==> config.mk <==
export PLATFORM = ihp-sg13g2
export DESIGN_NAME = am_error_monitor
export DESIGN_NICKNAME = d
export VERILOG_FILES = /design/src/rtl/am_mon_pkg.sv /design/src/rtl/am_ed_stage.sv /design/src/rtl/am_error_monitor.sv
export SDC_FILE = /design/constraint.sdc
export NUM_CORES = 1
export LEC_CHECK = 0
export BUFFER_PORTS_ARGS = -buffer_cell sg13g2_buf_2
export CAP_MARGIN = 20
export CORE_UTILIZATION = 50
export DETAILED_ROUTE_END_ITERATION = 7
export PLACE_DENSITY = 0.75
export SLEW_MARGIN = 20
export SYNTH_ARGS = -nofsm -noshare
export SYNTH_HDL_FRONTEND = slang
export SYNTH_SLANG_ARGS = --single-unit
==> constraint.sdc <==
create_clock -name clk -period 3.55 [get_ports clk]
set_input_delay 0.355 -clock clk [delete_from_list [all_inputs] [get_ports clk]]
set_output_delay 0.355 -clock clk [all_outputs]
set_load 0.01 [all_outputs]
==> src/rtl/am_mon_pkg.sv <==
// rtl/am_mon_pkg.sv - shared types and constants for the multiplier error monitor
package am_mon_pkg;

  typedef enum logic [1:0] {
    IDLE  = 2'd0,
    RUN   = 2'd1,
    DRAIN = 2'd2,
    DONE  = 2'd3
  } mon_state_t;

  localparam int DEF_WIDTH = 8;
  localparam int DEF_CNT_W = 16;

  // |ED| fits in 2*width bits; cnt_w extra bits absorb a full window without wrap
  function automatic int sum_width(input int width, input int cnt_w);
    return 2 * width + cnt_w;
  endfunction

endpackage

==> src/rtl/am_ed_stage.sv <==
// rtl/am_ed_stage.sv - registered error-distance stage for an approximate multiplier
module am_ed_stage
  import am_mon_pkg::*;
#(
  parameter int WIDTH = DEF_WIDTH
) (
  input  logic               clk,
  input  logic               rst_n,
  input  logic               valid,
  input  logic [WIDTH-1:0]   x,
  input  logic [WIDTH-1:0]   y,
  input  logic [2*WIDTH-1:0] z_approx,
  output logic               out_valid,
  output logic [2*WIDTH:0]   ed,
  output logic [2*WIDTH-1:0] abs_ed,
  output logic               nonzero
);

  logic [2*WIDTH-1:0] exact;
  logic [2*WIDTH:0]   ed_d;
  logic [2*WIDTH:0]   ed_neg;
  logic [2*WIDTH-1:0] abs_d;

  // Exact product and signed difference; one extra bit keeps the sign of z - x*y
  always_comb begin
    exact  = {{WIDTH{1'b0}}, x} * {{WIDTH{1'b0}}, y};
    ed_d   = {1'b0, z_approx} - {1'b0, exact};
    ed_neg = -ed_d;
    abs_d  = ed_d[2*WIDTH] ? ed_neg[2*WIDTH-1:0] : ed_d[2*WIDTH-1:0];
  end

  // Capture ED for accepted samples; data holds during bubbles
  always_ff @(posedge clk or negedge rst_n) begin
    if (!rst_n) begin
      out_valid <= 1'b0;
      ed        <= '0;
      abs_ed    <= '0;
      nonzero   <= 1'b0;
    end else begin
      out_valid <= valid;
      if (valid) begin
        ed      <= ed_d;
        abs_ed  <= abs_d;
        nonzero <= |ed_d;
      end
    end
  end

endmodule

==> src/rtl/am_error_monitor.sv <==
// rtl/am_error_monitor.sv - windowed error statistics for an approximate multiplier
module am_error_monitor
  import am_mon_pkg::*;
#(
  parameter int WIDTH = DEF_WIDTH,
  parameter int CNT_W = DEF_CNT_W,
  parameter int SUM_W = sum_width(DEF_WIDTH, DEF_CNT_W)
) (
  input  logic               clk,
  input  logic               rst_n,
  input  logic               start,
  input  logic [CNT_W-1:0]   win_len,
  input  logic               in_valid,
  output logic               in_ready,
  input  logic [WIDTH-1:0]   x,
  input  logic [WIDTH-1:0]   y,
  input  logic [2*WIDTH-1:0] z_approx,
  output logic               busy,
  output logic               res_valid,
  input  logic               res_ready,
  output logic [CNT_W-1:0]   res_count,
  output logic [CNT_W-1:0]   res_err_count,
  output logic [SUM_W-1:0]   res_sum_abs,
  output logic [SUM_W:0]     res_sum_signed,
  output logic [2*WIDTH-1:0] res_max_abs
);

  mon_state_t state, state_nxt;

  logic [CNT_W-1:0]   win_q;
  logic [CNT_W-1:0]   acc_cnt;
  logic               start_go;
  logic               accept;

  logic               s1_valid;
  logic [2*WIDTH:0]   s1_ed;
  logic [2*WIDTH-1:0] s1_abs;
  logic               s1_nz;

  logic [CNT_W-1:0]   cnt_q;
  logic [CNT_W-1:0]   err_q;
  logic [SUM_W-1:0]   sabs_q;
  logic [SUM_W:0]     ssig_q;
  logic [2*WIDTH-1:0] max_q;

  assign accept = in_valid & in_ready;

  am_ed_stage #(
    .WIDTH (WIDTH)
  ) u_ed_stage (
    .clk       (clk),
    .rst_n     (rst_n),
    .valid     (accept),
    .x         (x),
    .y         (y),
    .z_approx  (z_approx),
    .out_valid (s1_valid),
    .ed        (s1_ed),
    .abs_ed    (s1_abs),
    .nonzero   (s1_nz)
  );

  // State register
  always_ff @(posedge clk or negedge rst_n) begin
    if (!rst_n) begin
      state <= IDLE;
    end else begin
      state <= state_nxt;
    end
  end

  // Next state and handshake outputs; start only counts in IDLE
  always_comb begin
    state_nxt = state;
    in_ready  = 1'b0;
    busy      = 1'b1;
    res_valid = 1'b0;
    start_go  = 1'b0;
    case (state)
      IDLE: begin
        busy = 1'b0;
        if (start) begin
          start_go  = 1'b1;
          state_nxt = (win_len == '0) ? DONE : RUN;
        end
      end
      RUN: begin
        in_ready = (acc_cnt < win_q);
        if (in_valid && in_ready && ((acc_cnt + CNT_W'(1)) == win_q)) begin
          state_nxt = DRAIN;
        end
      end
      DRAIN: begin
        // stage 2 writes the accumulators in place, so an empty stage 1
        // means the final update has already landed
        if (!s1_valid) begin
          state_nxt = DONE;
        end
      end
      DONE: begin
        res_valid = 1'b1;
        if (res_ready) begin
          state_nxt = IDLE;
        end
      end
      default: state_nxt = IDLE;
    endcase
  end

  // Window length latch, accepted-sample counter and stage-2 accumulators
  always_ff @(posedge clk or negedge rst_n) begin
    if (!rst_n) begin
      win_q   <= '0;
      acc_cnt <= '0;
      cnt_q   <= '0;
      err_q   <= '0;
      sabs_q  <= '0;
      ssig_q  <= '0;
      max_q   <= '0;
    end else if (start_go) begin
      win_q   <= win_len;
      acc_cnt <= '0;
      cnt_q   <= '0;
      err_q   <= '0;
      sabs_q  <= '0;
      ssig_q  <= '0;
      max_q   <= '0;
    end else begin
      if (accept) begin
        acc_cnt <= acc_cnt + CNT_W'(1);
      end
      if (s1_valid) begin
        cnt_q  <= cnt_q + CNT_W'(1);
        err_q  <= err_q + {{(CNT_W-1){1'b0}}, s1_nz};
        sabs_q <= sabs_q + {{(SUM_W-2*WIDTH){1'b0}}, s1_abs};
        ssig_q <= ssig_q + {{(SUM_W-2*WIDTH){s1_ed[2*WIDTH]}}, s1_ed};
        // strict compare: ties keep the earlier maximum
        if (s1_abs > max_q) begin
          max_q <= s1_abs;
        end
      end
    end
  end

  assign res_count      = cnt_q;
  assign res_err_count  = err_q;
  assign res_sum_abs    = sabs_q;
  assign res_sum_signed = ssig_q;
  assign res_max_abs    = max_q;

endmodule

======== After elaboration in Yosys (flattened, before gate mapping) ========
Cells that the tools add are included.
operators by class
  add/subtract/negate cells ............... 7
  multiply operators ...................... 1
  magnitude comparators ................... 2
  equal/unequal tests ..................... 8
  muxes and demuxes ....................... 25
  bitwise operators ....................... 1
  reductions and logical operators ........ 10
operators with widths
  cell                                                             count
  16-bit two-way mux                                               10
  33-bit two-way mux                                               2
  32-bit two-way mux                                               2
  33-bit adder                                                     1
  16-bit by 1-bit adder with 16-bit output, second input constant  2
  32-bit by 16-bit adder with 32-bit output                        1
  17-bit OR reduction                                              1
  16-bit by 16-bit subtractor with 17-bit output                   1
  16-bit by 1-bit adder with 16-bit output                         1
  16-bit == test                                                   1
  16-bit greater-than comparator                                   1
  16-bit zero test                                                 1
  16-bit < comparator                                              1
  8-bit by 8-bit multiplier with 16-bit output                     1
  16-bit negation                                                  1
  2-bit two-way mux                                                5
  2-bit inequality test, second input constant                     4
  2-bit one-hot mux with 4 select lines                            1
  2-bit nonzero test                                               3
  1-bit two-way mux                                                5
  2-bit == test, second input constant                             2
  4-bit AND reduction                                              1
  2-bit by 1-bit == test with 1-bit output, second input constant  1
  1-bit logical AND                                                2
  3 further kinds                                                  3
word-level totals
  register bits after elaboration ......... 182
  output and inout bits ................... 116
  logic and storage cells ................. 66

======== Logic depth before layout (Yosys ltp) ========
  depth in word-level cells ............... 5
  gate-level depth with buffers ........... 24

======== Cells and area by module ========
From an unflattened synthesis, not the netlist that was laid out.
second synthesis, totals
  cells, all modules ...................... 2139
  area total of the unflattened synthesis .. 28506.1 um^2
modules (own cells, without submodules)
  module            instances  cells each  area each (um^2)  seq. area each (um^2)
  am_error_monitor  1          1182        17281.6           7201.4
  am_ed_stage       1          957         11224.5           1665.6

======== Worst setup path after synthesis ========
OpenSTA, ideal clock, no wires.
  path type ............................... input-to-reg
  start point ............................. input x[1]
  end point ............................... register u_ed_stage.abs_ed[15]
  arrival time ............................ 2.943 ns
  slack ................................... 0.486 ns
  stages on the path ...................... 21
  buffers on the path ..................... 5
  path through ............................ buf_4 -> buf_4 -> nand2_1 -> xnor2_1 -> and3_1 -> or4_1 -> buf_1 -> a221oi_1 -> o21ai_1 -> xnor2_1 -> buf_2 -> a221oi_1 -> buf_4 -> or3_1 -> mux2_1 -> nor4_2 -> xnor2_1 -> nor3_2 -> and3_2 -> nor4_2 -> or3_1
between the ends
  cells in the longest elaborated chain, start to end .. 4
RTL lines
  item                                                RTL line                source
  start: declaration                                  am_error_monitor.sv:15  input logic [WIDTH-1:0] x,
  8-bit by 8-bit multiplier with 16-bit output (*)    am_ed_stage.sv:26       exact = {{WIDTH{1'b0}}, x} * {{WIDTH{1'b0}}, y};
  16-bit by 16-bit subtractor with 17-bit output (*)  am_ed_stage.sv:27       ed_d = {1'b0, z_approx} - {1'b0, exact};
  16-bit negation                                     am_ed_stage.sv:28       ed_neg = -ed_d;
  16-bit two-way mux (*)                              am_ed_stage.sv:29       abs_d = ed_d[2*WIDTH] ? ed_neg[2*WIDTH-1:0] : ed_d[2*WIDTH-1:0];
  end signal: assignment                              am_ed_stage.sv:43       abs_ed <= abs_d;
  end: declaration                                    am_ed_stage.sv:15       output logic [2*WIDTH-1:0] abs_ed,
Mark *: on every way between the ends. The rest lies on a longest branch, timed or not.
A chain may end at the register's enable or synchronous reset.

======== Worst setup path after layout ========
  start point ............................. register ssig_q[0], in the netlist res_sum_signed[0]
  end point ............................... register ssig_q[31], in the netlist res_sum_signed[31]
between the ends
  cells in the longest elaborated chain, start to end .. 3
RTL lines
  item                      RTL line                 source
  start: declaration        am_error_monitor.sv:43   logic [SUM_W:0] ssig_q;
  start signal: assignment  am_error_monitor.sv:136  ssig_q <= ssig_q + {{(SUM_W-2*WIDTH){s1_ed[2*WIDTH]}}, s1_ed};
  33-bit adder              am_error_monitor.sv:136
  33-bit two-way mux        am_error_monitor.sv:132  if (s1_valid) begin
  33-bit two-way mux        am_error_monitor.sv:120  end else if (start_go) begin
Every way passes these cells. The select of a mux whose other input is x is not followed.

==> impl_results.md <==
* Status: complete, but fails checks
* Failing checks: fanout limit
* Top post-synthesis cells by area: dfrbpq_1 (32%), xnor2_1 (9.3%), nor2_1 (6.7%)
* Worst Path Arrival at 3450 ps
* Grt Metal3 use at 14.64%
* Reg2Reg Setup Slack at 360 ps
* Worst-path cell chain: a22oi_1 -> or3_2 -> nand3_1 -> a221oi_1 -> o21ai_1 -> a221oi_1 -> or3_2 -> nand4_1 -> nor2_1 -> nor4_1 -> o21ai_1 -> a21oi_1 -> o21ai_1 -> nand4_1 -> a221oi_1 -> xnor2_1 -> nor2_1
* Crit start category: flop
* Synth top cells by count: nor2_1 (254), nand2_1 (221), dfrbpq_1 (181)
* DR DRC count at 0
* Yosys top cell by area: dfrbpq_1
* Finish-stage setup viols at 0
* CTS tree: built
* P_leak at 1699 nW
* Routed wire length at between 50 and 60 mm
* Clock Pin Slew Worst Setup and Hold Paths at approximately 30 ps
* Die height at 269.3 um
* Initial antenna violation count at 0
* Synthesized Nets at 2056
* Final ANT Viol Nets at 0
* Clock sink total at 181
* Avg WL per Cell at 24.07 um
* Fin crit period at 3195 ps
* Taps Inserted at 0
* Deepest clock path buffer count at 3
* Ports at 169
* Yosys warns at 1
* Average cell area after synthesis at 13.71 sq um
* Worst rel slew slack at 81.13%
* H-tree depth at 5
* Post-Place Cells at 2087
* Layout cell share with drive strength beyond 1 at 11.82%
* Synth Instances at 2003
* Via count at 13460
* Buf+Inv Stages, Crit Path at 0
* Initial Utilization at 50.94%
* Total Power at just over 10 mW
* Fill count at 3031
* Most crowded layer after global routing: Metal2
* Yosys reg bits at 181
* Metal4 GRT Util at 0.4208%
* Post-synthesis to final-layout area growth at 6.628%
* Hold Fails Final Rpt at 0
* Max FO, Critical Path at 5
* Final core utilization at 54.31%
* Via density per instance at 6.265
* Cts bufs inserted at 49
* Fin cells at 2149
* Top FF cell, synth: dfrbpq_1
* Distinct cells, synth at 41
* Slowest CP cell: o21ai_1
* CP endpoint kind: flop
* Syn Std Cell Area at about 27000 sq um
* Metal4 routed WL at 1.794 mm
* GRT Util Overall at 9.263%
* Skew final at approximately 15 ps
* GR Overflow Total at 0
* Seq/Total Area, Yosys at around a third
* Port-buffer cells at 168
* Max Fclk at 313.0 MHz
* Worst Max-Slew Pin Slew at 473.2 ps
* Vias in the first global route at 13300
* Row cnt at 61
* Req. time, crit path at between 3000 and 4000 ps
* Metal3 Routed Length at about 23 mm
* Core outline area at 53900 sq um
* Period utilization at 89.99%
* Synth top area share at 32.30%
* Largest delay contributor family on the critical path: compound AO/OA/AOI/OAI gates
* Pins over their fanout limit at 1
* CP Class: reg2reg
* # nets final at 2193
* First-pass GRT wire length at 83.01 mm
* VDD IR max at 5778 uV
* MaxCap Viol Count at 0
* Metal2 Track Usage GR at a little under a quarter
* Worst hold path class: in2reg
* RSZ-0062 raised after global routing: no
* TritonRoute pass-1 iters at 5
* Latest clock arrival within the worst-skew pair at 380 ps
* Largest stage delay on the critical path at 280 ps
* Pwr/cell area at between 300 and 400 nW/um^2
* Chip width at 269.3 um
* Largest net degree at the start of global routing at 17
* 1st-iter DRT viols at 742
* Die ar. at approximately 73000 sq um
* Antenna Cells at 0
* Max-slew violations at 0
* Root buf cell: buf_8
* Routability cong. at approximately 0.49
* Top-count cell post-synth: nor2_1
* Metal2 Wirelength at 26.95 mm
* Hpwl dp at 41.58 mm
==> power breakdown <==
part | switching (mW) | total (mW) | internal (mW)
clock | 0.650 | 2.00 | 1.35
combinational | 2.13 | 3.93 | 1.80
sequential | 0.552 | 4.23 | 3.68
total | 3.34 | 10.2 | 6.82
==> routing by layer <==
metal | part of all wire [%] | up-vias
Metal3 | 44 | 284
Metal5 | 0.13 | -
Metal1 | - | 7006
Metal2 | 52 | 6166
Metal4 | 3.5 | 8
==> worst paths after layout <==
kind                              startpoint                  to  cells past startpoint
setup / recovery           res_sum_signed[0]  res_sum_signed[31]                     17
hold / removal                    win_len[3]            win_q[3]                      3
setup reg to reg           res_sum_signed[0]  res_sum_signed[31]                     17
hold reg to reg                 res_count[9]        res_count[9]                      2
max in group asynchronous              rst_n            win_q[0]                      5
min in group asynchronous              rst_n      res_sum_abs[6]                      1
==> cell type report <==
cell class | instances | area [sq um] | area share [%]
clock inverters | 11 | 59.88 | 0.2045
inverters | 78 | 431.8 | 1.475
flip-flops and latches | 181 | 8867 | 30.29
multi-input cells | 1530 | 15900 | 54.31
repair buffers | 300 | 2513 | 8.584
clock buffers | 49 | 1504 | 5.138
==> sequential cells by signal, summed over array words and instances (netlist names), 16 cells and up <==
signal,cells
res_err_count,16
res_sum_abs,32
u_ed_stage.ed,17
res_count,16
acc_cnt,16
win_q,16
res_sum_signed,33
res_max_abs,16
==> metrics by stage <==
step | setup slack, ps | hold WS, ps | TNS, ps | cell area (sq um)
2_1_floorplan | 485.6 | 272.7 | 0 | 27460
3_3_place_gp | 129.6 | 286.6 | 0 | 27680
3_5_place_dp | -17.52 | 292.3 | -19.77 | 27680
4_1_cts | 253.2 | 112.8 | 0 | 29250
5_1_grt | 121.5 | 115.3 | 0 | 29280
6_report | 355.3 | 159.0 | 0 | 29280
==> cells in the final DEF (no fill, tap or decap), types with 40 or more instances in the layout <==
cell	instances
nand3_1	48
o21ai_1	137
nand2_1	221
dfrbpq_1	181
inv_1	85
nor2b_1	49
buf_1	123
nor3_1	40
nand4_1	40
nor2_1	254
a22oi_1	50
a21oi_1	84
buf_2	176
and2_1	47
xor2_1	119
mux2_1	49
xnor2_1	175
==> cells by family (layout without fill, tap and decap cells) <==
| family | after synthesis | in the layout | synth area share [%] |
|---|---|---|---|
| AND/OR/NAND/NOR | 864 | 864 | 27.20 |
| AO/OA/AOI/OAI | 321 | 321 | 11.74 |
| buffers and inverters | 292 | 438 | 9.834 |
| multiplexers | 51 | 51 | 3.384 |
| XOR/XNOR | 294 | 294 | 15.54 |
| flip-flops | 181 | 181 | 32.30 |
==> timing repair <==
item,4_1_cts,5_1_grt
gates resized for setup,0,1
hold buffers,0,0
setup endpoints to repair,0,2
setup buffers,0,2
==> tightest hold or removal path, cell delays in order <==
cell     delay, ps
buf_2           60
nand2_1         40
o21ai_1         40
No activity file was read; power rests on OpenSTA's default activity.
